### src/rtl/condlogic.sv
// condlogic: ARM condition evaluation, NZCV flag register and write-enable gating with optional perf counters
module condlogic #(
  parameter int CNT_W = 32
) (
  input  logic       clk,
  input  logic       reset,
  input  logic [3:0] Cond,
  input  logic [3:0] ALUFlags,
  input  logic [1:0] FlagW,
  input  logic       PCS,
  input  logic       NextPC,
  input  logic       RegW,
  input  logic       MemW,
  output logic       PCWrite,
  output logic       RegWrite,
  output logic       MemWrite,
  output logic [3:0] Flags,
  output logic       CondEx
`ifdef COND_PERF_EN
  ,
  output logic [CNT_W-1:0] InstrCount,
  output logic [CNT_W-1:0] SquashCount
`endif
);
  logic n, z, c, v;
  logic [7:0] t;
  assign {n, z, c, v} = Flags;
  assign t = {1'b1, ~z & (n == v), n == v, c & ~z, v, n, c, z};
  assign CondEx = t[Cond[3:1]] ^ Cond[0];
  assign PCWrite = (PCS & CondEx) | NextPC;
  assign RegWrite = RegW & CondEx;
  assign MemWrite = MemW & CondEx;
  always_ff @(posedge clk) begin
    if (!reset) Flags <= 4'b0000;
    else begin
      if (FlagW[1] & CondEx) Flags[3:2] <= ALUFlags[3:2];
      if (FlagW[0] & CondEx) Flags[1:0] <= ALUFlags[1:0];
    end
  end
`ifdef COND_PERF_EN
  logic started, sticky, squash;
  assign squash = ~CondEx & (RegW | MemW | PCS | (|FlagW));
  always_ff @(posedge clk) begin
    if (!reset) begin
      started <= 1'b0;
      sticky <= 1'b0;
      InstrCount <= '0;
      SquashCount <= '0;
    end else if (NextPC) begin
      started <= 1'b1;
      sticky <= squash;
      if (started && InstrCount != '1) InstrCount <= InstrCount + 1'b1;
      if (started && sticky && SquashCount != '1) SquashCount <= SquashCount + 1'b1;
    end else sticky <= sticky | squash;
  end
`endif
endmodule

### config.mk
export PLATFORM = ihp-sg13g2
export DESIGN_NAME = condlogic
export DESIGN_NICKNAME = d
export VERILOG_FILES = /design/src/rtl/condlogic.sv
export SDC_FILE = /design/constraint.sdc
export NUM_CORES = 1
export LEC_CHECK = 0
export BUFFER_PORTS_ARGS = -buffer_cell sg13g2_buf_2
export CORE_AREA = 22 22 85 88
export CTS_CLUSTER_SIZE = 6
export DETAILED_ROUTE_END_ITERATION = 12
export DIE_AREA = 0 0 107 110
export PLACE_DENSITY = 0.32
export SLEW_MARGIN = 20
export SYNTH_ARGS = -nofsm -noshare
export SYNTH_HDL_FRONTEND = slang
export SYNTH_SLANG_ARGS = --single-unit
### constraint.sdc
create_clock -name clk -period 1.4 [get_ports clk]
set_input_delay 0.28 -clock clk [delete_from_list [all_inputs] [get_ports clk]]
set_output_delay 0.28 -clock clk [all_outputs]
set_load 0.05 [all_outputs]
Word-level counts from Yosys, hierarchy flattened. Cells that the tools add are included.

Output and inout port bits: 8. Register bits after elaboration: 4. Bits of input ports: 16. Word-level logic and storage cells: 16.

Multiplexer cells: 2. Bitwise gates (word level): 10. Magnitude comparators: 1. Eq/ne operators: 1.

Operators by type and width (count): bitwise AND 1 bit (7); less-than comparator 3 x 4 -> 1 bit, second input constant (1); binary-select mux 1 bit (select 3 bit) (1); equality test 1 bit (1); two-way mux 1 bit (1); NOT 1 bit (1); OR 1 bit (1); bitwise XOR 1 bit (1).

Depth between registers and ports, before layout.
Depth in word-level cells: 7. Gate-level depth with buffers: 5. Mapped depth without buffers: 5.

Worst setup path after synthesis. Ideal clock, no wire load.

Path kind: register to output. Start: reg Flags[3]. End: out PCWrite. Data arrival time: 1664 ps. Stages on the path, launching flop included: 6. Path slack: -544 ps. Cell sequence: dfrbpq_1 xor2_1 a21oi_1 a221oi_1 xnor2_1 a21o_1.

Word-level cells in the longest chain between the ends: 7.

RTL lines: start, declared (RTL line 17) `output logic [3:0] Flags,`; start signal, assigned (RTL line 36) `if (FlagW[1] & CondEx) Flags[3:2] <= ALUFlags[3:2];`; equality test 1 bit (RTL line 28) `assign t = {1'b1, ~z & (n == v), n == v, c & ~z, v, n, c, z};`; bitwise AND 1 bit (RTL line 28); binary-select mux 1 bit (select 3 bit) (*) (RTL line 29) `assign CondEx = t[Cond[3:1]] ^ Cond[0];`; two-way mux 1 bit (implied by the code) (*) (RTL line 29); bitwise XOR 1 bit (*) (RTL line 29); net CondEx (RTL line 18) `output logic CondEx`; bitwise AND 1 bit (*) (RTL line 30) `assign PCWrite = (PCS & CondEx) | NextPC;`; OR 1 bit (*) (RTL line 30); end, declared (RTL line 14) `output logic PCWrite,`.

The timed path passes the listed nets; every way through them passes the cells marked *. The select of a mux whose other input is x is not followed.

Worst setup path in the final report.
Start: reg Flags[3]. End: out PCWrite.

Word-level cells in the longest chain between the ends: 7.

RTL lines (RTL line): equality test 1 bit (28); bitwise AND 1 bit (28); binary-select mux 1 bit (select 3 bit) (*) (29); two-way mux 1 bit (implied by the code) (*) (29); bitwise XOR 1 bit (*) (29); bitwise AND 1 bit (*) (30); OR 1 bit (*) (30).

Every way passes the cells marked *; elsewhere a longest branch is shown, timed or not. The select of a mux whose other input is x is not followed.

==> impl_metrics.tcl <==
set metrics [dict create \
    status "finished with violations" \
    violations "setup timing" \
    drv_slew 0 \
    synth_most_common_cell "and2_1" \
    vias_per_cell 4.203 \
    worstSetupStartpointType "flip-flop" \
    skew_ns 0.002496 \
    crit_type "flip-flop to output pin" \
    synth-seq-area-share_pct 31.86 \
    h-tree-depth 1 \
    grtUsagemetal3_pct 3.153 \
    p_total_mw 0.4066 \
    wl_metal3_um 807 \
    drc 0 \
    layout.cells.non_filler 79 \
    grt_max_degree 9 \
    largest_reg_flops 4 \
    drv_fanout 0 \
    power.leakage_nw 191.4 \
    reg_top3 "Flags x4" \
    overflow 0 \
    worstPathRequired_ns 1.12 \
    yosys.area.top_type "dfrbpq_1" \
    min_period_ns 1.447 \
    first_pass_iters 2 \
    cts_buffer_depth 2 \
    start_util_pct 15.22 \
    clkSinkCount 4 \
    path_max_fanout 4 \
    antenna_found_initial 0 \
    fp.dieW_um 107 \
    cts_root_buf "buf_2" \
    routabilityCongestion 0.5449 \
    drive_gt1_share_pct 50.63 \
    peakVddDrop_v 0.0007587 \
    min_path_type "input port to flip-flop" \
    yosys_most_used_dff "dfrbpq_1" \
    finalWorstSetupSlack_ns -0.04662 \
    ios 24 \
    regToRegSetupSlack_ns 0.22 \
    ctsHoldBuffers 0 \
    synthToLayoutAreaGrowth_pct 71.39 \
    vias 332 \
    chipHeight_um 110 \
    syn_inst 40 \
    grt_use_metal4_pct 0 \
    top_register "Flags" \
    hold_viol 0 \
    grt_busiest_layer "Metal2" \
    cts_tree "built" \
    post-route-period-util_pct 103.3 \
    tns_ns -0.1537 \
    syn_area_um2 615.1 \
    grtUsagemetal2_pct 5.801 \
    metal4WireLength_um 0 \
    tightestPinTransition_ns 0.1165 \
    clk_latency_ns 0.14 \
    synth_top_area_share_pct 31.86 \
    synth-seq-cells 4 \
    cap_viol_max_count 0 \
    wirelength_um 1701 \
    grt_setup_unrepaired "yes" \
    synthTopCellsByArea "dfrbpq_1 (32%), and2_1 (19%), mux2_2 (13%)" \
    row_count 17 \
    wl_per_cell_um 21.53 \
    endpoint_kind "output pin" \
    drt_iter0_drc 11 \
    setup_viol 4 \
    die-area_um2 11770 \
    port_buffers 23 \
    fmax_ghz 0.6913 \
    max_slew_margin_pct 95.35 \
    synth.avg_cell_area_um2 15.38 \
    cp.arrival_ns 1.17 \
    layout.nets 97 \
    tap_cells 0 \
    cts_buffers 3 \
    p_per_area_nw_per_um2 385.7 \
    insertedDiodeCount 0 \
    synth_cell_type_count 14 \
    grt_pass1_vias 379 \
    dp_hpwl_um 1474 \
    yosysWarnings 1 \
    path_clk_slew_ns 0.03 \
    antenna_left 0 \
    whs_ns 0.3963 \
    yosys-top-cells-count "and2_1 (13), dfrbpq_1 (4), mux2_1 (4), mux2_2 (4), nor2b_1 (3)" \
    grt_pass1_wl_um 2520 \
    dp.cells 68 \
    track_usage_pct 2.166 \
    wl_metal2_um 894 \
    core_area_um2 4041 \
]
-- timing repair --
action                     CTS  global route
setup endpoints to repair    4             4
gates resized for setup     10             1
hold endpoints to repair     0             0
pin swaps                    8             7
setup buffers                6             2
-- routing by layer --
metal	part of all wire [%]	up-vias
Metal5	0	-
Metal4	0	0
Metal3	47	0
Metal2	53	123
Metal1	-	209
-- path summary, 6_finish.rpt --
path                                            start               endpoint  cells past startpoint
worst min register to register  Flags[2]$_SDFFE_PN0P_  Flags[2]$_SDFFE_PN0P_                      2
worst min-delay path                      ALUFlags[0]  Flags[0]$_SDFFE_PN0P_                      3
worst max-delay path            Flags[3]$_SDFFE_PN0P_                PCWrite                      8
worst max register to register  Flags[3]$_SDFFE_PN0P_  Flags[1]$_SDFFE_PN0P_                      7
-- cell families after synthesis --
logic type | count (synthesis) | share of synthesized area [%]
XOR/XNOR | 3 | 7.080
buffers and inverters | 2 | 1.770
multiplexers | 8 | 24.78
AO/OA/AOI/OAI | 4 | 7.375
AND/OR/NAND/NOR | 18 | 25.96
flip-flops | 4 | 31.86
other | 1 | 1.180
-- placed cells by master, fill, tap and decap left out --
master,count
buf_2,22
and2_1,11
buf_1,8
buf_8,6
dfrbpq_2,4
tiehi,4
mux2_2,4
mux2_1,4
nor2b_1,3
nor2_1,2
inv_1,2
xor2_1,2
and2_2,2
o21ai_1,1
a21oi_2,1
a221oi_1,1
xnor2_1,1
a21o_2,1
-- worst max-delay path, cell delays in order (launching register included) --
cell and delay, ns:
dfrbpq_2 0.20, xor2_1 0.12, a21oi_2 0.07, a221oi_1 0.14
buf_2 0.12, xnor2_1 0.09, buf_2 0.10, a21o_2 0.11
buf_8 0.09
-- stage by stage --
step / util (%) / area, um^2 / setup slack, ns
floorplan: - / 649.6 / -0.3721
global placement: 21.60 / 872.7 / -0.1692
detailed placement: 21.60 / 872.7 / -0.1874
CTS: 25.55 / 1032 / -0.1123
global route: 26.09 / 1054 / -0.1441
finish: 26.09 / 1054 / -0.04662
-- where the power goes --
group | internal, mW | switching, mW | total, mW
combinational | 0.0895 | 0.0752 | 0.165
sequential | 0.167 | 0.00456 | 0.172
clock | 0.0417 | 0.0282 | 0.0701
-- layout make-up --
cell class | count | area, um^2
timing repair buffer | 33 | 372.0
fill | 300 | 2987
inverter | 2 | 10.89
clock buffer | 3 | 27.22
tie | 4 | 29.03
multi-input combinational | 33 | 411.9
sequential | 4 | 203.2
Power figures use the tool's default switching activity.
